The PDK used here is IHP SG13G2 with a modified .lib file: the timing, capacitance and power values were changed, while the .lef, .gds and wire RC files are unchanged. All results below are for the modified .lib, and differ from what the original PDK gives.

--- config.mk ---
export PLATFORM = ihp-sg13g2
export DESIGN_NAME = cu_sequencer
export DESIGN_NICKNAME = d
export VERILOG_FILES = /design/src/rtl/cu_sequencer.sv
export SDC_FILE = /design/constraint.sdc
export NUM_CORES = 1
export LEC_CHECK = 0
export ABC_CLOCK_PERIOD_IN_PS = 1000
export BUFFER_PORTS_ARGS = -buffer_cell sg13g2_buf_2
export CORE_MARGIN = 24
export CORE_UTILIZATION = 45
export DETAILED_ROUTE_END_ITERATION = 10
export LIB_FILES = /design/modified/sg13g2_stdcell_typ_1p20V_25C.lib
export PLACE_DENSITY = 0.66
export SYNTH_ARGS = -nofsm -noshare
export SYNTH_HDL_FRONTEND = slang
export SYNTH_SLANG_ARGS = --single-unit
--- constraint.sdc ---
create_clock -name clk -period 1 [get_ports clk]
set_input_delay 0.05 -clock clk [delete_from_list [all_inputs] [get_ports clk]]
set_output_delay 0.05 -clock clk [all_outputs]
set_load 0.02 [all_outputs]
--- src/rtl/cu_sequencer.sv ---
// Multi-cycle RV32I control sequencer: FETCH/DECODE/EXEC/MEM/WB with bus
// ready handshakes, a wait-state watchdog and a sticky TRAP state.
module cu_sequencer #(
  parameter int unsigned TIMEOUT = 16,
  parameter int unsigned CNT_W   = 8
) (
  input  logic       clk,
  input  logic       rst_n,
  input  logic       ibus_ready,
  input  logic       dbus_ready,
  input  logic [6:0] opcode,
  input  logic       branch_taken,
  output logic       ibus_re,
  output logic       ir_load,
  output logic       alu_in_a,
  output logic       alu_in_b,
  output logic       alu_mode,
  output logic [1:0] dest_reg_from,
  output logic       reg_we,
  output logic       pc_src,
  output logic       pc_load,
  output logic       dbus_re,
  output logic       dbus_we,
  output logic       illegal,
  output logic       bus_err,
  output logic       halted
);

  typedef enum logic [2:0] {
    S_FETCH, S_DECODE, S_EXEC, S_MEM, S_WB, S_TRAP
  } state_e;

  typedef enum logic [1:0] {
    DEST_NONE = 2'd0, DEST_ALU = 2'd1, DEST_MEM = 2'd2, DEST_PC = 2'd3
  } dest_e;

  localparam logic [6:0] OP_LOAD   = 7'h03;
  localparam logic [6:0] OP_ALUI   = 7'h13;
  localparam logic [6:0] OP_AUIPC  = 7'h17;
  localparam logic [6:0] OP_STORE  = 7'h23;
  localparam logic [6:0] OP_ALU    = 7'h33;
  localparam logic [6:0] OP_LUI    = 7'h37;
  localparam logic [6:0] OP_BRANCH = 7'h63;
  localparam logic [6:0] OP_JALR   = 7'h67;
  localparam logic [6:0] OP_JAL    = 7'h6F;

  localparam bit             WD_EN   = (TIMEOUT != 0);
  localparam logic [CNT_W-1:0] WD_LAST = CNT_W'(TIMEOUT - 1);

  state_e           state, state_nx;
  logic [6:0]       op_q, op_nx;
  logic [CNT_W-1:0] wait_cnt, cnt_nx;
  logic             taken_q, taken_nx;
  logic             illegal_q, illegal_nx;
  logic             bus_err_q, bus_err_nx;
  logic             wd_hit;

  logic             ibus_req, dbus_rd_req, dbus_wr_req;
  dest_e            dest;

  function automatic logic is_known(input logic [6:0] op);
    case (op)
      OP_LOAD, OP_ALUI, OP_AUIPC, OP_STORE, OP_ALU,
      OP_LUI, OP_BRANCH, OP_JALR, OP_JAL: return 1'b1;
      default:                            return 1'b0;
    endcase
  endfunction

  // NOTE: sequential state uses non-blocking assignments so every register
  // samples the pre-edge value of every other register.
  always_ff @(posedge clk or negedge rst_n) begin
    if (!rst_n) begin
      state     <= S_FETCH;
      op_q      <= '0;
      wait_cnt  <= '0;
      taken_q   <= 1'b0;
      illegal_q <= 1'b0;
      bus_err_q <= 1'b0;
    end else begin
      state     <= state_nx;
      op_q      <= op_nx;
      wait_cnt  <= cnt_nx;
      taken_q   <= taken_nx;
      illegal_q <= illegal_nx;
      bus_err_q <= bus_err_nx;
    end
  end

  assign wd_hit = WD_EN && (wait_cnt == WD_LAST);

  // NOTE: every variable gets a default before the case so no path leaves
  // one unassigned, which would otherwise infer a latch.
  always_comb begin
    state_nx   = state;
    op_nx      = op_q;
    cnt_nx     = wait_cnt;
    taken_nx   = taken_q;
    illegal_nx = illegal_q;
    bus_err_nx = bus_err_q;
    case (state)
      S_FETCH: begin
        if (ibus_ready) begin
          state_nx = S_DECODE;
          cnt_nx   = '0;
        end else if (wd_hit) begin
          state_nx   = S_TRAP;
          bus_err_nx = 1'b1;
        end else begin
          cnt_nx = wait_cnt + 1'b1;
        end
      end
      S_DECODE: begin
        op_nx = opcode;
        if (is_known(opcode)) begin
          state_nx = S_EXEC;
        end else begin
          state_nx   = S_TRAP;
          illegal_nx = 1'b1;
        end
      end
      S_EXEC: begin
        taken_nx = (op_q == OP_BRANCH) && branch_taken;
        state_nx = (op_q == OP_LOAD || op_q == OP_STORE) ? S_MEM : S_WB;
      end
      S_MEM: begin
        if (dbus_ready) begin
          state_nx = S_WB;
          cnt_nx   = '0;
        end else if (wd_hit) begin
          state_nx   = S_TRAP;
          bus_err_nx = 1'b1;
        end else begin
          cnt_nx = wait_cnt + 1'b1;
        end
      end
      S_WB:    state_nx = S_FETCH;
      S_TRAP:  state_nx = S_TRAP;
      default: state_nx = S_TRAP;
    endcase
  end

  // Moore control word decoded from state and the latched opcode only.
  always_comb begin
    ibus_req    = 1'b0;
    dbus_rd_req = 1'b0;
    dbus_wr_req = 1'b0;
    alu_in_a    = 1'b0;
    alu_in_b    = 1'b0;
    alu_mode    = 1'b0;
    dest        = DEST_NONE;
    pc_src      = 1'b0;
    pc_load     = 1'b0;
    halted      = 1'b0;

    if (state == S_EXEC || state == S_MEM || state == S_WB) begin
      case (op_q)
        OP_ALUI: alu_in_b = 1'b1;
        OP_LOAD, OP_STORE, OP_JALR, OP_LUI: begin
          alu_in_b = 1'b1;
          alu_mode = 1'b1;
        end
        OP_BRANCH, OP_JAL, OP_AUIPC: begin
          alu_in_a = 1'b1;
          alu_in_b = 1'b1;
          alu_mode = 1'b1;
        end
        default: ;
      endcase
    end

    case (state)
      S_FETCH: ibus_req = 1'b1;
      S_MEM: begin
        dbus_rd_req = (op_q == OP_LOAD);
        dbus_wr_req = (op_q == OP_STORE);
      end
      S_WB: begin
        pc_load = 1'b1;
        pc_src  = (op_q == OP_JAL) || (op_q == OP_JALR) ||
                  ((op_q == OP_BRANCH) && taken_q);
        case (op_q)
          OP_ALU, OP_ALUI, OP_LUI, OP_AUIPC: dest = DEST_ALU;
          OP_LOAD:                           dest = DEST_MEM;
          OP_JAL, OP_JALR:                   dest = DEST_PC;
          default:                           dest = DEST_NONE;
        endcase
      end
      S_TRAP:  halted = 1'b1;
      default: ;
    endcase
  end

  // Bus requests are gated by rst_n so they drop the instant reset asserts.
  assign ibus_re       = ibus_req & rst_n;
  assign dbus_re       = dbus_rd_req & rst_n;
  assign dbus_we       = dbus_wr_req & rst_n;
  assign ir_load       = ibus_re & ibus_ready;
  assign dest_reg_from = dest;
  assign reg_we        = (dest != DEST_NONE);
  assign illegal       = illegal_q;
  assign bus_err       = bus_err_q;

endmodule

--- ihp-sg13g2_excerpts/config.mk ---
# Some lines of ihp-sg13g2/config.mk
# The design's config.mk overrides what is set with ?=.
export DONT_USE_CELLS += \
sg13g2_lgcp_1 \
sg13g2_sighold \
sg13g2_slgcp_1 \
sg13g2_dfrbp_2
export IO_PLACER_V ?= Metal2
export IO_PLACER_H ?= Metal3
export CORE_MARGIN ?= 17.5
export PLACE_DENSITY ?= 0.65
export MIN_ROUTING_LAYER    ?= Metal2
export MAX_ROUTING_LAYER    ?= Metal5
--- ihp-sg13g2_excerpts/tech.lef ---
# Some lines of ihp-sg13g2/lef/sg13g2_tech.lef
LAYER Metal2
  TYPE ROUTING ;
  DIRECTION VERTICAL ;
  PITCH 0.48 ;
  WIDTH 0.20 ;
END Metal2
LAYER Metal3
  TYPE ROUTING ;
  DIRECTION HORIZONTAL ;
  PITCH 0.42 ;
  WIDTH 0.20 ;
END Metal3
LAYER Metal4
  TYPE ROUTING ;
  DIRECTION VERTICAL ;
  PITCH 0.48 ;
  WIDTH 0.20 ;
END Metal4
LAYER Metal5
  TYPE ROUTING ;
  DIRECTION HORIZONTAL ;
  PITCH 0.42 ;
  WIDTH 0.20 ;
END Metal5
# Some lines of ihp-sg13g2/lef/sg13g2_stdcell.lef
SITE CoreSite
  CLASS CORE ;
  SIZE 0.48 BY 3.78 ;
END CoreSite
--- ihp-sg13g2_excerpts/setRC.tcl ---
# Some lines of ihp-sg13g2/setRC.tcl
# kohm/um and pF/um, for estimates until the routed wires are extracted.
set_layer_rc -layer Metal2 -resistance 2.53519E-03 -capacitance 1.69121E-04
set_layer_rc -layer Metal3 -resistance 1.54329E-03 -capacitance 1.82832E-04
set_layer_rc -layer Metal4 -resistance 6.31424E-04 -capacitance 1.66454E-04
set_layer_rc -layer Metal5 -resistance 6.84051E-04 -capacitance 8.57431E-05
set_wire_rc -signal -resistance 2.07259E-03 -capacitance 1.73072E-04
set_wire_rc -clock -resistance 2.48603E-03 -capacitance 1.44812E-04
--- ihp-sg13g2_excerpts/modified/cells.lib ---
/* modified .lib (not the original values) */
/* Excerpt of the modified library that the flow read. It holds, for a selection of cell families,
   the type with the most instances after synthesis (run 1). It also covers part of the worst setup
   path after synthesis (run 1). Delay tables are given for some arcs of that path, cut to the rows
   and columns near its slews and loads. Where several tables fit an arc's edges, the slowest sets
   its delay; tables that set no delay on this path are left out. The other tables are samples, cut
   to their first index points. Other cells, attributes and tables are omitted. */
/* /design/modified/sg13g2_stdcell_typ_1p20V_25C.lib (modified) */
library (sg13g2_stdcell_typ_1p20V_25C) {
  delay_model : table_lookup;
  capacitive_load_unit (1,pf);
  leakage_power_unit : "1pW";
  time_unit : "1ns";
  voltage_unit : "1V";
  nom_voltage : 1.2;
  power_lut_template (POWER_7x7ds1) {
    variable_1 : input_transition_time;
    variable_2 : total_output_net_capacitance;
  }
  lu_table_template (TIMING_DELAY_7x7ds1) {
    variable_1 : input_net_transition;
    variable_2 : total_output_net_capacitance;
  }
  power_lut_template (passive_POWER_7x1ds1) {
    variable_1 : input_transition_time;
  }
  cell (sg13g2_a21o_1) {
    area : 12.7008;
    pin (X) {
      direction : "output";
      function : "((A1*A2)+B1)";
      timing () {
        related_pin : "A2";
        timing_sense : positive_unate;
        timing_type : combinational;
        when : "!B1";
        cell_rise (TIMING_DELAY_7x7ds1) {
          index_1 ("0.0186, 0.0966, 0.174");
          index_2 ("0.001, 0.0234, 0.039");
          values ( \
            "0.0829971, 0.152172, 0.195199", \
            "0.115553, 0.185144, 0.228168", \
            "0.139328, 0.209991, 0.253087" \
          );
        }
      }
    }
    pin (A1) {
      direction : "input";
      capacitance : 0.00342415;
      rise_capacitance : 0.00341457;
      fall_capacitance : 0.00343374;
    }
    pin (A2) {
      direction : "input";
      capacitance : 0.00353725;
      rise_capacitance : 0.00359275;
      fall_capacitance : 0.00348173;
    }
    pin (B1) {
      direction : "input";
      capacitance : 0.00331585;
      rise_capacitance : 0.00339691;
      fall_capacitance : 0.00323481;
    }
  }
  cell (sg13g2_a21oi_1) {
    area : 9.072;
    cell_leakage_power : 65.2519;
    pin (Y) {
      direction : "output";
      function : "!((A1*A2)+B1)";
    }
    pin (A1) {
      direction : "input";
      capacitance : 0.00379754;
      rise_capacitance : 0.00376226;
      fall_capacitance : 0.00383282;
    }
    pin (A2) {
      direction : "input";
      capacitance : 0.00384236;
      rise_capacitance : 0.00390073;
      fall_capacitance : 0.00378398;
    }
    pin (B1) {
      direction : "input";
      capacitance : 0.00362665;
      rise_capacitance : 0.00371549;
      fall_capacitance : 0.00353782;
    }
  }
  cell (sg13g2_and2_1) {
    area : 9.072;
    cell_leakage_power : 67.4289;
    pin (X) {
      direction : "output";
      function : "(A*B)";
      timing () {
        related_pin : "A";
        timing_sense : positive_unate;
        timing_type : combinational;
        cell_rise (TIMING_DELAY_7x7ds1) {
          index_1 ("0.0186, 0.0966");
          index_2 ("0.001, 0.0234, 0.039");
          values ( \
            "0.0430934, 0.0878033, 0.11621", \
            "0.0640167, 0.109359, 0.137717" \
          );
        }
      }
    }
    pin (A) {
      direction : "input";
      capacitance : 0.00272054;
      rise_capacitance : 0.00272248;
      fall_capacitance : 0.00271859;
    }
    pin (B) {
      direction : "input";
      capacitance : 0.00271365;
      rise_capacitance : 0.00277077;
      fall_capacitance : 0.00265653;
    }
  }
  cell (sg13g2_buf_8) {
    area : 23.5872;
    cell_leakage_power : 491.81;
    pin (X) {
      direction : "output";
      function : "A";
      timing () {
        related_pin : "A";
        timing_sense : positive_unate;
        timing_type : combinational;
        cell_fall (TIMING_DELAY_7x7ds1) {
          index_1 ("0.0186, 0.0966");
          index_2 ("0.001, 0.1872");
          values ( \
            "0.0428677, 0.0874371", \
            "0.0681346, 0.113527" \
          );
        }
      }
    }
    pin (A) {
      direction : "input";
      capacitance : 0.00839446;
      rise_capacitance : 0.00853467;
      fall_capacitance : 0.00825427;
    }
  }
  cell (sg13g2_dfrbpq_1) {
    area : 48.9888;
    cell_leakage_power : 224.627;
    pin (Q) {
      direction : "output";
      function : "IQ";
      timing () {
        related_pin : "CLK";
        timing_sense : non_unate;
        timing_type : rising_edge;
        cell_rise (TIMING_DELAY_7x7ds1) {
          index_1 ("0.0186, 0.0966");
          index_2 ("0.001, 0.0234");
          values ( \
            "0.112545, 0.15952", \
            "0.139596, 0.186985" \
          );
        }
      }
    }
    pin (CLK) {
      direction : "input";
      capacitance : 0.00315744;
      rise_capacitance : 0.00338506;
      fall_capacitance : 0.00289187;
      internal_power () {
        rise_power (passive_POWER_7x1ds1) {
          index_1 ("0.0186, 0.0966, 0.174");
          values ( \
            "0.013919, 0.0134322, 0.0134655" \
          );
        }
      }
    }
    pin (D) {
      direction : "input";
      capacitance : 0.00161837;
      rise_capacitance : 0.00160686;
      fall_capacitance : 0.00162988;
    }
    pin (RESET_B) {
      direction : "input";
      capacitance : 0.00579879;
      rise_capacitance : 0.00581011;
      fall_capacitance : 0.00578935;
    }
    ff (IQ,IQN) {
      clear : "RESET_B'";
      clocked_on : "CLK";
      next_state : "D";
    }
  }
  cell (sg13g2_inv_1) {
    area : 5.4432;
    cell_leakage_power : 23.3112;
    pin (Y) {
      direction : "output";
      function : "!(A)";
      timing () {
        related_pin : "A";
        timing_sense : negative_unate;
        timing_type : combinational;
        cell_rise (TIMING_DELAY_7x7ds1) {
          index_1 ("0.0186, 0.0966");
          index_2 ("0.001, 0.0234");
          values ( \
            "0.0213873, 0.0882928", \
            "0.0414267, 0.132474" \
          );
        }
      }
    }
    pin (A) {
      direction : "input";
      capacitance : 0.00355564;
      rise_capacitance : 0.00361981;
      fall_capacitance : 0.00349148;
    }
  }
  cell (sg13g2_mux2_1) {
    area : 18.144;
    cell_leakage_power : 125.633;
    pin (X) {
      direction : "output";
      function : "(!S*A0)+(S*A1)";
      internal_power () {
        related_pin : "S";
        rise_power (POWER_7x7ds1) {
          index_1 ("0.0186, 0.0966, 0.174");
          index_2 ("0.001, 0.0234, 0.039");
          values ( \
            "0.0084414, 0.00879535, 0.00882093", \
            "0.00835645, 0.00869246, 0.00874677", \
            "0.00832743, 0.0085976, 0.00865489" \
          );
        }
      }
    }
    pin (A0) {
      direction : "input";
      capacitance : 0.00336447;
      rise_capacitance : 0.00341584;
      fall_capacitance : 0.00331308;
    }
    pin (A1) {
      direction : "input";
      capacitance : 0.00349038;
      rise_capacitance : 0.00354155;
      fall_capacitance : 0.00343921;
    }
    pin (S) {
      direction : "input";
      capacitance : 0.00611088;
      rise_capacitance : 0.00616687;
      fall_capacitance : 0.00605488;
    }
  }
  cell (sg13g2_mux2_2) {
    area : 19.9584;
    pin (X) {
      direction : "output";
      function : "(!S*A0)+(S*A1)";
      timing () {
        related_pin : "S";
        timing_sense : positive_unate;
        timing_type : combinational;
        when : "(!A0 * A1)";
        cell_fall (TIMING_DELAY_7x7ds1) {
          index_1 ("0.0966, 0.174, 0.3294");
          index_2 ("0.001, 0.0468");
          values ( \
            "0.172035, 0.256279", \
            "0.197931, 0.283301", \
            "0.239316, 0.328262" \
          );
        }
      }
    }
    pin (A0) {
      direction : "input";
      capacitance : 0.00335422;
      rise_capacitance : 0.00340198;
      fall_capacitance : 0.00330645;
    }
    pin (A1) {
      direction : "input";
      capacitance : 0.00347908;
      rise_capacitance : 0.003527;
      fall_capacitance : 0.00343115;
    }
    pin (S) {
      direction : "input";
      capacitance : 0.00610104;
      rise_capacitance : 0.00615721;
      fall_capacitance : 0.00604486;
    }
  }
  cell (sg13g2_nand2b_1) {
    area : 9.072;
    cell_leakage_power : 97.7497;
    pin (Y) {
      direction : "output";
      function : "!(!A_N*B)";
    }
    pin (A_N) {
      direction : "input";
      capacitance : 0.00269062;
      rise_capacitance : 0.00272652;
      fall_capacitance : 0.00265471;
    }
    pin (B) {
      direction : "input";
      capacitance : 0.00363044;
      rise_capacitance : 0.00377245;
      fall_capacitance : 0.00348845;
    }
  }
  cell (sg13g2_nand3b_1) {
    area : 12.7008;
    pin (Y) {
      direction : "output";
      function : "!(!A_N*B*C)";
      timing () {
        related_pin : "B";
        timing_sense : negative_unate;
        timing_type : combinational;
        cell_fall (TIMING_DELAY_7x7ds1) {
          index_1 ("0.0186, 0.0966");
          index_2 ("0.001, 0.0234, 0.039");
          values ( \
            "0.0702894, 0.240525, 0.357181", \
            "0.101285, 0.282424, 0.399659" \
          );
        }
      }
    }
    pin (A_N) {
      direction : "input";
      capacitance : 0.00266707;
      rise_capacitance : 0.00270302;
      fall_capacitance : 0.00263111;
    }
    pin (B) {
      direction : "input";
      capacitance : 0.00356771;
      rise_capacitance : 0.00369455;
      fall_capacitance : 0.00344086;
    }
    pin (C) {
      direction : "input";
      capacitance : 0.00358781;
      rise_capacitance : 0.00373338;
      fall_capacitance : 0.00344224;
    }
  }
  cell (sg13g2_nor2_1) {
    area : 7.2576;
    cell_leakage_power : 64.6803;
    pin (Y) {
      direction : "output";
      function : "!(A+B)";
      timing () {
        related_pin : "A";
        timing_sense : negative_unate;
        timing_type : combinational;
        cell_rise (TIMING_DELAY_7x7ds1) {
          index_1 ("0.0186, 0.0966");
          index_2 ("0.001, 0.0234, 0.039");
          values ( \
            "0.0310414, 0.127959, 0.194395", \
            "0.0485518, 0.15099, 0.21765" \
          );
        }
      }
    }
    pin (A) {
      direction : "input";
      capacitance : 0.00392248;
      rise_capacitance : 0.00388571;
      fall_capacitance : 0.00395924;
    }
    pin (B) {
      direction : "input";
      capacitance : 0.00376559;
      rise_capacitance : 0.00386067;
      fall_capacitance : 0.00367049;
    }
  }
  cell (sg13g2_o21ai_1) {
    area : 9.072;
    cell_leakage_power : 86.1152;
    pin (Y) {
      direction : "output";
      function : "!((A1+A2)*B1)";
      timing () {
        related_pin : "A2";
        timing_sense : negative_unate;
        timing_type : combinational;
        cell_rise (TIMING_DELAY_7x7ds1) {
          index_1 ("0.0186, 0.0966");
          index_2 ("0.001, 0.0234");
          values ( \
            "0.0625777, 0.231509", \
            "0.0940502, 0.269631" \
          );
        }
      }
      internal_power () {
        related_pin : "B1";
        rise_power (POWER_7x7ds1) {
          index_1 ("0.0186, 0.0966");
          index_2 ("0.001, 0.0234, 0.039");
          values ( \
            "0.00158805, 0.00206962, 0.00206247", \
            "0.00144423, 0.0018483, 0.00188484" \
          );
        }
      }
    }
    pin (A1) {
      direction : "input";
      capacitance : 0.00333783;
      rise_capacitance : 0.00342954;
      fall_capacitance : 0.00324613;
    }
    pin (A2) {
      direction : "input";
      capacitance : 0.00330719;
      rise_capacitance : 0.00349226;
      fall_capacitance : 0.00312212;
    }
    pin (B1) {
      direction : "input";
      capacitance : 0.00317753;
      rise_capacitance : 0.00326662;
      fall_capacitance : 0.00308844;
    }
  }
  cell (sg13g2_or2_2) {
    area : 10.8864;
    cell_leakage_power : 92.4655;
    pin (X) {
      direction : "output";
      function : "(A+B)";
      timing () {
        related_pin : "A";
        timing_sense : positive_unate;
        timing_type : combinational;
        cell_rise (TIMING_DELAY_7x7ds1) {
          index_1 ("0.0186, 0.0966");
          index_2 ("0.001, 0.0468");
          values ( \
            "0.0792271, 0.164443", \
            "0.128665, 0.214795" \
          );
        }
      }
    }
    pin (A) {
      direction : "input";
      capacitance : 0.00356133;
      rise_capacitance : 0.00354434;
      fall_capacitance : 0.00357834;
    }
    pin (B) {
      direction : "input";
      capacitance : 0.00331126;
      rise_capacitance : 0.00338724;
      fall_capacitance : 0.00323527;
    }
  }
}
The following results are with the modified .lib, not the original.
# Word level (Yosys, flattened, before mapping)
# Cells that the tools add are included.
[classes] addsub=1 n_eq_ne=26 mux=30 bitwise=5 reduce_logical=18
[ops] operator="$eq A7 B6 Y1 const B" n=6
[ops] operator="$eq A7 B7 Y1 const B" n=6
[ops] operator="$eq A7 B5 Y1 const B" n=4
[ops] operator="$mux W8" n=3
[ops] operator="$mux W1" n=17
[ops] operator="$pmux W8 S2" n=1
[ops] operator="$mux W3" n=5
[ops] operator="$pmux W3 S5" n=1
[ops] operator="$eq A7 B2 Y1 const B" n=2
[ops] operator="$reduce_or A9 Y1" n=1
[ops] operator="$add A8 B1 Y8 const B" n=1
[ops] operator="$eq A8 B4 Y1 const B" n=1
[ops] operator="$reduce_or A8 Y1" n=1
[ops] operator="$reduce_or A7 Y1" n=1
[ops] operator="$eq A3 B2 Y1 const B" n=2
[ops] operator="$eq A3 B3 Y1 const B" n=2
[ops] operator="$pmux W2 S3" n=1
[ops] operator="$logic_or A1 B1 Y1" n=5
[ops] operator="$and A1 B1 Y1" n=4
[ops] operator="$ne A2 B2 Y1 const B" n=2
[ops] operator="$reduce_bool A2 Y1" n=2
[ops] operator="$reduce_or A4 Y1" n=1
[ops] operator="$eq A3 B1 Y1 const B" n=1
[ops] operator="$logic_not A3 Y1" n=1
[ops] operator="8 further kinds" n=9
[totals] reg_bits=21 out_inout_bits=15 wordCells=86

# Longest topological paths before layout
# Gate-level depths: netlist (run 1).
[depth] word_depth=6 depth_mapped=6 ltp_nobuf=4

# Least setup slack after synthesis (run 1)
# No wires, ideal clock.
[synth_timing] kind="flip-flop to flip-flop" from="register state[1]" to="register wait_cnt[4]" setup_ps=84 arrival_time_ps=804 required_ps=916 slack_ps=112 path_stages_with_launch=7 n_path_buf=2 path_cell_list="dfrbpq_1 > buf_16 > nand3b_1 > mux2_2 > buf_8 > o21ai_1 > a21o_1"
[synth_between] elab_chain_len=2
[synth_rtl] element="start, declared" line="50" source="state_e state, state_nx;"
[synth_rtl] element="start signal, assigned" line="80" source="state <= state_nx;"
[synth_rtl] element="$eq A3 B2 Y1 / $logic_not A3 Y1 (equally long branches)" line="100" source="case (state)"
[synth_rtl] element="$pmux W8 S2 / $reduce_bool A2 Y1 (equally long branches)"
[synth_rtl] element="end signal, assigned" line="82" source="wait_cnt <= cnt_nx;"
[synth_rtl] element="end, declared" line="52" source="logic [CNT_W-1:0] wait_cnt, cnt_nx;"
# Parallel ways exist; a longest one is shown, timed or not.
# A chain may end at the register's enable or synchronous reset.

# Worst setup path after layout (run 1)
[layout_timing] from="register state[0]" to="output alu_in_b"
[layout_between] elab_chain_len=4
[layout_rtl] element="$eq A3 B2 Y1" line="155" source="if (state == S_EXEC || state == S_MEM || state == S_WB) begin"
[layout_rtl] element="$logic_or A1 B1 Y1" line="155"
[layout_rtl] element="$logic_or A1 B1 Y1 (*)" line="155"
[layout_rtl] element="$mux W1 (*)" line="155"
[layout_rtl] element="end, declared" line="16" source="output logic alu_in_b,"
# Every way passes the cells marked *; elsewhere a longest branch is shown, timed or not.

# Use of the excerpt's cells after synthesis (run 1)
[synth_cells_by_type] cell="dfrbpq_1" n=21 area_um2=1028.8
[synth_cells_by_type] cell="o21ai_1" n=18 area_um2=163.3
[synth_cells_by_type] cell="a21oi_1" n=15 area_um2=136.1
[synth_cells_by_type] cell="a21o_1" n=9 area_um2=114.3
[synth_cells_by_type] cell="mux2_1" n=8 area_um2=145.2
[synth_cells_by_type] cell="and2_1" n=8 area_um2=72.6
[synth_cells_by_type] cell="nand2b_1" n=8 area_um2=72.6
[synth_cells_by_type] cell="nor2_1" n=8 area_um2=58.1
[synth_cells_by_type] cell="inv_1" n=7 area_um2=38.1
[synth_cells_by_type] cell="buf_8" n=4 area_um2=94.3
[synth_cells_by_type] cell="nand3b_1" n=3 area_um2=38.1
[synth_cells_by_type] cell="or2_2" n=2 area_um2=21.8
[synth_cells_by_type] cell="mux2_2" n=1 area_um2=20.0
[synth_cells_by_type] cell="other types (15)" n=52 area_um2=555.1
[synth_cells_by_type] cell="total" n=164 area_um2=2558.2

# Cell delays on the worst setup path before layout (run 1)
# No wires, ideal clock.
[synth_path_start] kind="flip-flop to flip-flop" launch_clk_at_ns=0.0000
[synth_arcs] cell="dfrbpq_1" arc="CLK -> Q" edges="rise -> rise" in_slew_ns=0.0000 fanout=1 output_load_pF=0.0170 cell_delay_ns=0.1396
[synth_arcs] cell="buf_16" arc="A -> X" edges="rise -> rise" in_slew_ns=0.0565 fanout=10 output_load_pF=0.0357 cell_delay_ns=0.0552
[synth_arcs] cell="nand3b_1" arc="B -> Y" edges="rise -> fall" in_slew_ns=0.0167 fanout=2 output_load_pF=0.0097 cell_delay_ns=0.1357
[synth_arcs] cell="mux2_2" arc="S -> X" edges="fall -> fall" in_slew_ns=0.1343 fanout=4 output_load_pF=0.0180 cell_delay_ns=0.2161
[synth_arcs] cell="buf_8" arc="A -> X" edges="fall -> fall" in_slew_ns=0.0628 fanout=10 output_load_pF=0.0341 cell_delay_ns=0.0652
[synth_arcs] cell="o21ai_1" arc="A2 -> Y" edges="fall -> rise" in_slew_ns=0.0202 fanout=1 output_load_pF=0.0036 cell_delay_ns=0.0828
[synth_arcs] cell="a21o_1" arc="A2 -> X" edges="rise -> rise" in_slew_ns=0.0775 fanout=1 output_load_pF=0.0016 cell_delay_ns=0.1094
[synth_path_end] arrival_time_ns=0.8040 required_ns=0.9159 slack_ns=0.1119

The following results are with the modified .lib, not the original.
==> flow_summary_export.csv, run 1 <==
group,metric,value,unit
cells_and_area,seqCellArea,1030,µm²
placement,dp_hpwl,4160,µm
grt,grt_antenna_before_repair,0,
cells_and_area,finalNetCount,221,
grt,grt_overflow,0,
grt,grt_max_degree,9,
synthesis,netlist_area,2560,µm²
worst_setup_path,startpoint_type,"register",
synthesis,yosysWarnings,1,
cts,cts_tree,"built",
grt,grt_usage,4.83,%
cells_and_area,fill_cells,323,
worst_setup_path,critical-path-max-stage-delay,170,ps
synthesis,yosys.cell_types.count,28,
synthesis,avgSynthCellArea,15.6,µm²
timing,fmax,1070,MHz
cts,clk_latency,130,ps
synthesis,ys.flop_type,"dfrbpq_1",
worst_hold_path,hold_path_class,"input pin to asynchronous set/reset pin",
timing,fin_crit_sh,93.2,%
floorplan,taps,0,
power_and_ir_drop,p_leak,0.105,µW
timing,drv_fanout,0,
outcome,status,"finished, final reports clean",
timing,slew_viol_final,0,
timing,slew_headroom,92.0,%
floorplan,die_w,123,µm
routing,first_iter_violations,80,
power_and_ir_drop,ir_worst_vdd,7.51,mV
floorplan,start_util,47.3,%
worst_setup_path,critPathKind,"register to output pin",
timing,hold_viol,0,
timing,finClkSkew,2.73,ps
placement,gp_congestion,0.510,
worst_setup_path,path_buf_inv,3,
routing,drt_pass1_iterations,4,
run,cap_violations,0,
timing,holdWs,85.8,ps
placement,port_buffers,26,
placement,dp_worst_setup_slack,29.3,ps
cts,clk_pin_slew,30,ps
routing,drc,0,
cells_and_area,drive_gt1_share,19.5,%
floorplan,dieArea,15200,µm²
floorplan,coreArea,5410,µm²
worst_setup_path,slowest_stage,"a21o_1",
cells_and_area,areaGrowthSynthToFinish,12.5,%
timing,fin_crit,932,ps
worst_setup_path,critical_path_required,950,ps
worst_setup_path,cp_data_arrival_time,880,ps
grt,grt_pass1_wl,8430,µm
cts,cts_root_buf,"buf_4",
worst_setup_path,rrSetupSlack,80,ps
power_and_ir_drop,powerDensity,1250,nW/µm²
cts,numClockSinks,21,
worst_setup_path,cp-end-kind,"output pin",
synthesis,synth_nets,176,
routing,vias,1326,
synthesis,seq_area_frac_synth,40.2,%
routing,routedWlPerCell,24.6,µm
routing,post_drt_via_cell_ratio,6.31,
cells_and_area,antenna_cells,0,
timing,worstMarginPinSlew,200,ps
routing,routed_wl,5170,µm
cts,cts_buffers,5,
routing,ant_nets,0,
cts,cts_hold_buf,0,
cts,cts_buffer_depth,2,
timing,setup_viol,0,
floorplan,io_pins,27,
synthesis,syn_inst,164,
floorplan,die_h,123,µm
cells_and_area,multi_input_area,1310,µm²
timing,worst_slack,67.8,ps
synthesis,ys_ff_latch,21,
worst_setup_path,path_cells,"buf_1, inv_1, nand3_1, a21o_1, a21oi_1, buf_2",
timing,rsz0062_at_grt,"true",
grt,grt_pass1_vias,1365,
cts,htree_levels,2,
worst_setup_path,critical-path-top-delay-family,"compound AO/OA/AOI/OAI gates",
worst_setup_path,critPathMaxFanout,5,
floorplan,rows,19,
==> layout by cell type (no fill, tap or decap), drive strengths merged, types with 4 or more instances in the layout <==
cell type	synthesis	final
dfrbpq	21	21
nand2b	8	8
inv	7	10
and3	7	7
nor3	4	4
and2	8	8
a21oi	15	15
mux2	9	9
nand2	8	8
buf	11	54
nand3	5	5
nor4	7	7
o21ai	18	18
nor2b	5	5
a21o	9	9
nor2	8	8
==> worst reg2reg max path, delay by kind of cell (launching register included) <==
kind,cells,stage delay [ps]
AOI/OAI and AO/OA,2,270
and+or+nand+nor,2,230
buffers and inverters,2,180
DFF,1,150
==> path summary, 6_finish.rpt <==
| check | cells after the start | end | startpoint |
|---|---|---|---|
| max | 6 | alu_in_b | state[0]$_DFF_PN0_ |
| min | 1 | taken_q$_DFFE_PN0P_ | rst_n |
| max reg2reg | 6 | wait_cnt[6]$_DFFE_PN0P_ | state[0]$_DFF_PN0_ |
| min reg2reg | 2 | wait_cnt[3]$_DFFE_PN0P_ | wait_cnt[3]$_DFFE_PN0P_ |
| max in group asynchronous | 2 | wait_cnt[5]$_DFFE_PN0P_ | rst_n |
| min in group clk | 3 | op_q[3]$_DFFE_PN0P_ | opcode[3] |
==> registers in the layout (all words and copies together) (netlist names) <==
register  cells
wait_cnt      8
op_q          7
state         3
bus_err       1
illegal       1
taken_q       1
==> layer usage <==
layer	GRT usage (%)	vias to the layer above	share of wire, %	wire length, µm
Metal5	0	-	0	0
Metal4	0.150	0	3.9	200
Metal3	7.64	39	44	2260
Metal2	12.1	603	52	2710
Metal1	-	684	-	-
==> kinds of logic (layout without fill, tap and decap cells) <==
family          count (synthesis)  in the layout  synth area share [%]
compound gates                 44             44                  17.0
mux                             9              9                  6.45
flops                          21             21                  40.2
buf+inv                        18             64                  8.79
simple gates                   72             72                  27.5
==> Yosys cell counts (4+ instances only) <==
library cell / number / area share, %
dfrbpq_1: 21 / 40
o21ai_1: 18 / 6.4
a21oi_1: 15 / 5.3
a21o_1: 9 / 4.5
and2_1: 8 / 2.8
mux2_1: 8 / 5.7
nand2_1: 8 / 2.3
nand2b_1: 8 / 2.8
nor2_1: 8 / 2.3
and3_1: 7 / 3.5
inv_1: 7 / 1.5
nor4_1: 7 / 3.0
nand3_1: 5 / 1.8
nor2b_1: 5 / 1.8
buf_1: 4 / 1.1
buf_8: 4 / 3.7
nor3_1: 4 / 1.4
==> per-stage QoR <==
stage | utilization (%) | instances | setup TNS [ps] | total power (µW) | instance area (µm²)
2_1_floorplan | - | 164 | 0 | 2990 | 2560
3_3_place_gp | 51.1 | 201 | 0 | 3180 | 2770
3_5_place_dp | 51.1 | 201 | 0 | 3220 | 2770
4_1_cts | 52.8 | 209 | 0 | 3590 | 2860
5_1_grt | 53.2 | 210 | -3.34 | 3800 | 2880
6_report | 53.2 | 210 | 0 | 3590 | 2880
==> cell type report <==
class	count	share of cell area (%)
Clock inverter	3	0.567
Timing Repair Buffer	49	14.1
Multi-Input combinational cell	125	45.6
Sequential cell	21	35.8
Clock buffer	5	2.52
Inverter	7	1.39
==> where the power goes <==
| part | internal [µW] | total [µW] | switching [µW] |
|---|---|---|---|
| registers | 1970 | 2200 | 225 |
| logic | 460 | 1030 | 569 |
| clock network | 148 | 363 | 215 |
==> what timing repair did <==
item                                    4_1_cts  5_1_grt
resized for setup                             0        6
endpoints found under the setup margin        0       10
endpoints found under the hold margin         0        0
setup buffers                                 0        1
No activity file was read; power rests on OpenSTA's default activity.
==> run 2: changes to the inputs <==
--- a/config.mk
+++ b/config.mk
@@ -10,8 +10,10 @@
 export CORE_MARGIN = 24
 export CORE_UTILIZATION = 45
 export DETAILED_ROUTE_END_ITERATION = 10
+export HOLD_SLACK_MARGIN = 0.15
 export LIB_FILES = /design/modified/sg13g2_stdcell_typ_1p20V_25C.lib
 export PLACE_DENSITY = 0.66
+export RECOVER_POWER = 50
 export SYNTH_ARGS = -nofsm -noshare
 export SYNTH_HDL_FRONTEND = slang
 export SYNTH_SLANG_ARGS = --single-unit
The following results are with the modified .lib, not the original.
==> run 2 against run 1 <==
Critical path depth unchanged. Final cell count up 4.3%. Clock-buffer cell count unchanged. Fmax up 0.26%. Clock power about the same. Sequential power about the same. Global-route usage up 0.12 points. Setup slack better by 2.4 ps. Non-clock buffer count up 9. Wire length up 2.5%. First-iteration DRC count up 5.0%. Critical path type unchanged. Critical endpoint unchanged. Highest routed layer unchanged.
==> flow_summary_export.csv, run 2 (same netlist as run 1, synthesis figures left out) <==
group,metric,value,unit
grt,grt_antenna_before_repair,0,
worst_setup_path,r2r-start,"state[0]$_DFF_PN0_",
cts,clk_latency,130,ps
timing,fmax,1080,MHz
floorplan,rows,19,
cells_and_area,largest_reg_flops,8,
cells_and_area,top_regs,"wait_cnt (8), op_q (7), state (3)",
floorplan,taps,0,
worst_setup_path,slowest_stage,"a21o_1",
worst_hold_path,hp-start,"dbus_ready",
routing,route.layer.metal2.wl,2820,µm
grt,grt_pass1_vias,1409,
power_and_ir_drop,p_leak,0.100,µW
floorplan,io_pins,27,
power_and_ir_drop,power_switching,1020,µW
cts,cts_buffer_depth,2,
power_and_ir_drop,p_int,2590,µW
timing,fin_crit,930,ps
routing,routedWlPerCell,24.2,µm
cts,cts_buffers,5,
worst_setup_path,critical-path-max-stage-delay,170,ps
grt,grt_max_degree,9,
timing,holdWs,183,ps
routing,ant_nets,0,
worst_setup_path,critical_path_required,950,ps
placement,dp_hpwl,4160,µm
outcome,status,"finished, final reports clean",
cells_and_area,finalNetCount,230,
worst_hold_path,min_to,"state[1]$_DFF_PN0_",
routing,routed_wl,5300,µm
timing,drv_fanout,0,
power_and_ir_drop,p_clk_share,10.1,%
power_and_ir_drop,pwr-share-comb,28.9,%
worst_hold_path,hold_path_class,"input pin to register",
cells_and_area,antenna_cells,0,
placement,placed_cell_area,2770,µm²
timing,finClkSkew,2.62,ps
power_and_ir_drop,power_frac_seq,61.0,%
floorplan,coreArea,5410,µm²
grt,grt_usage,4.96,%
timing,fin_crit_sh,93.0,%
floorplan,start_util,47.3,%
worst_hold_path,worstHoldPathCells,4,
routing,dr_wl_metal3,2300,µm
routing,post_drt_via_cell_ratio,6.21,
timing,slew_headroom,92.1,%
cts,htree_levels,2,
worst_setup_path,cp_data_arrival_time,880,ps
floorplan,dieArea,15200,µm²
grt,grt_overflow,0,
worst_setup_path,startpoint_type,"register",
cts,cts_tree,"built",
routing,drc,0,
power_and_ir_drop,powerDensity,1200,nW/µm²
routing,first_iter_violations,84,
worst_setup_path,critPathMaxFanout,5,
worst_setup_path,cp.depth,6,
worst_setup_path,path_cells,"buf_1, inv_1, nand3_1, a21o_1, a21oi_1, buf_2",
timing,slew_viol_final,0,
worst_setup_path,path_buf_inv,3,
placement,gp_congestion,0.510,
worst_setup_path,critPathKind,"register to output pin",
cts,numClockSinks,21,
worst_setup_path,cp-end-kind,"output pin",
floorplan,die_h,123,µm
cells_and_area,drive_gt1_share,16.9,%
cells_and_area,regMostFlops,"wait_cnt",
cells_and_area,layout_common_cells,"buf_1, buf_2, dfrbpq_1, o21ai_1, a21oi_1",
timing,hold_viol,0,
worst_setup_path,rrSetupSlack,80,ps
worst_setup_path,critical-path-top-delay-family,"compound AO/OA/AOI/OAI gates",
worst_setup_path,worst-r2r-cell-count,6,
power_and_ir_drop,ir_worst_vdd,7.49,mV
routing,vias,1361,
cells_and_area,stdcell_area,3020,µm²
floorplan,die_w,123,µm
worst_setup_path,reg2reg_to,"wait_cnt[6]$_DFFE_PN0P_",
cts,clk_pin_slew,30,ps
timing,rsz0062_at_grt,"true",
power_and_ir_drop,p_sw_share,28.2,%
cts,cts_root_buf,"buf_4",
placement,port_buffers,26,
cells_and_area,areaGrowthSynthToFinish,17.9,%
cells_and_area,utilization,55.7,%
routing,wl_metal4,181,µm
run,cap_violations,0,
timing,setup_viol,0,
cells_and_area,final_common_cell,"buf_1",
grt,grt_pass1_wl,8650,µm
timing,worstMarginPinSlew,199,ps
routing,drt_pass1_iterations,4,
[run 2: cell types whose count changed in the layout (fill, tap and decap cells not counted)]
cell,previous run,this run
dlygate4sd3_1,0,9
buf_2,28,24
buf_1,21,25
[run 2: final cells by class]
cell class              instances  area (µm²)
multi-input cells             125        1310
inverters                       7        39.9
repair buffers                 58         546
fillers                       318        2400
clock buffers                   5        72.6
flip-flops and latches         21        1030
clock inverters                 3        16.3
[run 2: power groups by stage]
stage	combinational, µW	clock (µW)	sequential [µW]
finish	1040	365	2200
global route	1160	419	2230
CTS	1040	369	2200
detailed placement	1010	0	2210
global placement	986	0	2190
floorplan	861	0	2130
[run 2: per-stage QoR]
stage / power (µW) / setup TNS, ps / worst slack, ps / instances
2_1_floorplan: 2990 / 0 / 112 / 164
3_3_place_gp: 3180 / 0 / 65.5 / 201
3_5_place_dp: 3220 / 0 / 29.3 / 201
4_1_cts: 3610 / 0 / 19.2 / 218
5_1_grt: 3810 / -3.34 / -3.34 / 219
6_report: 3610 / 0 / 70.3 / 219
[run 2: worst max path at each step]
stage,startpoint,to
after floorplan,state[1]$_DFF_PN0_,wait_cnt[4]$_DFFE_PN0P_
after global routing,state[0]$_DFF_PN0_,alu_in_b
final,state[0]$_DFF_PN0_,alu_in_b
after detailed placement,state[1]$_DFF_PN0_,wait_cnt[6]$_DFFE_PN0P_
after CTS,state[1]$_DFF_PN0_,wait_cnt[6]$_DFFE_PN0P_
after global placement,state[1]$_DFF_PN0_,wait_cnt[7]$_DFFE_PN0P_
[run 2: worst register-to-register path, delay by kind of cell, from the launching register on]
kind                   cells  stage delay (ps)
AND/OR/NAND/NOR            2              230
flip-flops                 1              150
AO/OA/AOI/OAI              2              270
buffers and inverters      2              180
[run 2: repair_timing]
item / CTS / global route
gates resized for setup: 0 / 6
setup buffers: 0 / 1
endpoints found under the hold margin: 13 / 0
hold buffers: 9 / 0
endpoints found under the setup margin: 0 / 10
[run 2: per-layer routing]
layer	share of wire (%)	global-route usage, %	vias up
Metal1	-	-	702
Metal2	53	12.4	621
Metal3	43	7.81	38
Metal4	3.4	0.150	0
Metal5	0	0	-
==> run 3: changes to the inputs <==
--- a/config.mk
+++ b/config.mk
@@ -6,7 +6,8 @@
 export NUM_CORES = 1
 export LEC_CHECK = 0
 export ABC_CLOCK_PERIOD_IN_PS = 1000
-export BUFFER_PORTS_ARGS = -buffer_cell sg13g2_buf_2
+export BUFFER_PORTS_ARGS = -buffer_cell sg13g2_buf_4
+export CAP_MARGIN = 20
 export CORE_MARGIN = 24
 export CORE_UTILIZATION = 45
 export DETAILED_ROUTE_END_ITERATION = 10
The following results are with the modified .lib, not the original.
==> run 3 against run 2 <==
Setup slack worse by 6.9 ps. Via count up 0.22%. Clock power up 3%. Wire length up 3.1%. Sequential power about the same. First-iteration DRC count up 38%. Core utilization up 2.2 points. Worst hold slack worse by 18 ps. Largest cell class unchanged. Non-clock buffer count unchanged. Sequential cell count unchanged. Highest routed layer is now Metal5.
==> flow_summary_export.csv, run 3 (same netlist as run 1, synthesis figures left out) <==
group,metric,value,unit
grt,grt_antenna_before_repair,0,
grt,grt_pass1_wl,8800,µm
timing,finClkSkew,4.43,ps
routing,routedWlPerCell,25.0,µm
cts,htree_levels,2,
worst_setup_path,cp-end-kind,"register",
worst_setup_path,critPathMaxFanout,7,
routing,routed_wl,5470,µm
worst_setup_path,cp_data_arrival_time,980,ps
timing,fin_crit_sh,93.7,%
placement,dp_hpwl,4160,µm
cells_and_area,multi_input_area,1330,µm²
cells_and_area,largest_reg_flops,8,
floorplan,start_util,47.3,%
routing,drc,0,
worst_setup_path,cp_common_cell,"buf_1",
worst_setup_path,path_cells,"nand3b_1, buf_1, mux2_2, buf_1, nor4_1, a21o_1",
power_and_ir_drop,p_sw_share,28.3,%
floorplan,die_h,123,µm
floorplan,die_w,123,µm
cts,clk_latency,130,ps
timing,hold_viol,0,
power_and_ir_drop,p_leak,0.0973,µW
cells_and_area,regMostFlops,"wait_cnt",
timing,rsz0062_at_grt,"true",
worst_setup_path,critical_path_required,1050,ps
floorplan,taps,0,
cts,cts_tree,"built",
placement,dp_worst_setup_slack,40.4,ps
cells_and_area,utilization,57.9,%
grt,grt_usage,5.09,%
cells_and_area,areaGrowthSynthToFinish,22.6,%
routing,vias,1364,
grt,grt_overflow,0,
placement,port_buffers,26,
grt,grt_pass1_vias,1378,
run,cap_violations,0,
cts,clk_pin_slew,30,ps
floorplan,coreArea,5410,µm²
cells_and_area,layout_common_cells,"buf_1, buf_4, dfrbpq_1, o21ai_1, a21oi_1",
routing,ant_nets,0,
cells_and_area,stdcell_area,3140,µm²
floorplan,io_pins,27,
worst_setup_path,slowest_stage,"mux2_2",
timing,setup_viol,0,
outcome,status,"finished, final reports clean",
power_and_ir_drop,power_switching,1040,µW
cts,cts_buffers,5,
power_and_ir_drop,pwr-share-comb,29.6,%
cells_and_area,finalNetCount,230,
routing,post_drt_via_cell_ratio,6.23,
power_and_ir_drop,ir_worst_vdd,8.17,mV
worst_setup_path,critical-path-max-stage-delay,190,ps
power_and_ir_drop,power_frac_seq,60.1,%
floorplan,dieArea,15200,µm²
cells_and_area,fill_cells,309,
placement,placed_cell_area,2910,µm²
worst_setup_path,critPathKind,"register to register",
cells_and_area,seqCellArea,1030,µm²
worst_setup_path,startpoint_type,"register",
routing,drt_pass1_iterations,4,
routing,first_iter_violations,116,
timing,slew_viol_final,0,
worst_setup_path,path_buf_inv,2,
cells_and_area,final_common_cell,"buf_1",
floorplan,rows,19,
timing,finalSetupTns,0,ps
timing,fmax,1070,MHz
cts,cts_root_buf,"buf_4",
timing,drv_fanout,0,
grt,grt_max_degree,9,
timing,fin_crit,937,ps
cells_and_area,antenna_cells,0,
power_and_ir_drop,p_clk_share,10.3,%
cells_and_area,drive_gt1_share,16.4,%
worst_setup_path,critical-path-top-delay-family,"simple AND/OR/NAND/NOR gates",
cts,numClockSinks,21,
timing,worst_slack,63.4,ps
worst_hold_path,hold_path_class,"input pin to register",
cells_and_area,top_regs,"wait_cnt (8), op_q (7), state (3)",
timing,slew_headroom,92.7,%
cts,cts_buffer_depth,2,
placement,gp_congestion,0.507,
timing,worstMarginPinSlew,183,ps
power_and_ir_drop,p_int,2620,µW
timing,holdWs,165,ps
power_and_ir_drop,powerDensity,1170,nW/µm²
==> run 3: worst paths after layout <==
kind / slack (ps) / end / cells past startpoint / start
setup / recovery: 60 / wait_cnt[5]$_DFFE_PN0P_ / 6 / state[1]$_DFF_PN0_
hold / removal: 160 / state[1]$_DFF_PN0_ / 4 / dbus_ready
setup reg to reg: 60 / wait_cnt[5]$_DFFE_PN0P_ / 6 / state[1]$_DFF_PN0_
hold reg to reg: 230 / illegal$_DFFE_PN0P_ / 1 / illegal$_DFFE_PN0P_
max in group asynchronous: 580 / wait_cnt[5]$_DFFE_PN0P_ / 3 / rst_n
min in group asynchronous: 200 / state[1]$_DFF_PN0_ / 2 / rst_n
==> run 3: what timing repair did <==
| action | CTS | global route |
|---|---|---|
| hold endpoints to repair | 8 | 0 |
| hold buffers | 8 | 0 |
| setup buffers | 0 | 2 |
| resized for setup | 0 | 5 |
| endpoints found under the setup margin | 0 | 13 |
==> run 3: cell type report <==
class                   instances  area share (%)
clock buffers                   5            2.31
clock inverters                 3           0.521
inverters                       7            1.22
multi-input cells             125            42.4
flip-flops and latches         21            32.8
repair buffers                 58            20.7
==> run 3: through the flow <==
stage	total power [µW]	instances
6_report	3660	219
5_1_grt	3870	219
4_1_cts	3650	217
3_5_place_dp	3260	201
3_3_place_gp	3230	201
2_1_floorplan	2990	164
==> run 3: tightest hold or removal path, cell delays in order <==
cell     delay [ps]
buf_4            50
nor2_1           30
a22oi_1          80
o21ai_1          50
==> run 3: per-layer routing <==
layer   global-route usage, %  wire length (µm)
Metal2                   13.2              3040
Metal3                   7.76              2320
Metal4                      0                90
Metal5                      0                24
==> run 3: power by group through the flow <==
stage               Clock [µW]  Combinational, µW  Sequential, µW
global route               420               1210            2240
finish                     375               1080            2200
global placement             0               1030            2190
CTS                        380               1080            2190
floorplan                    0                861            2130
detailed placement           0               1050            2200
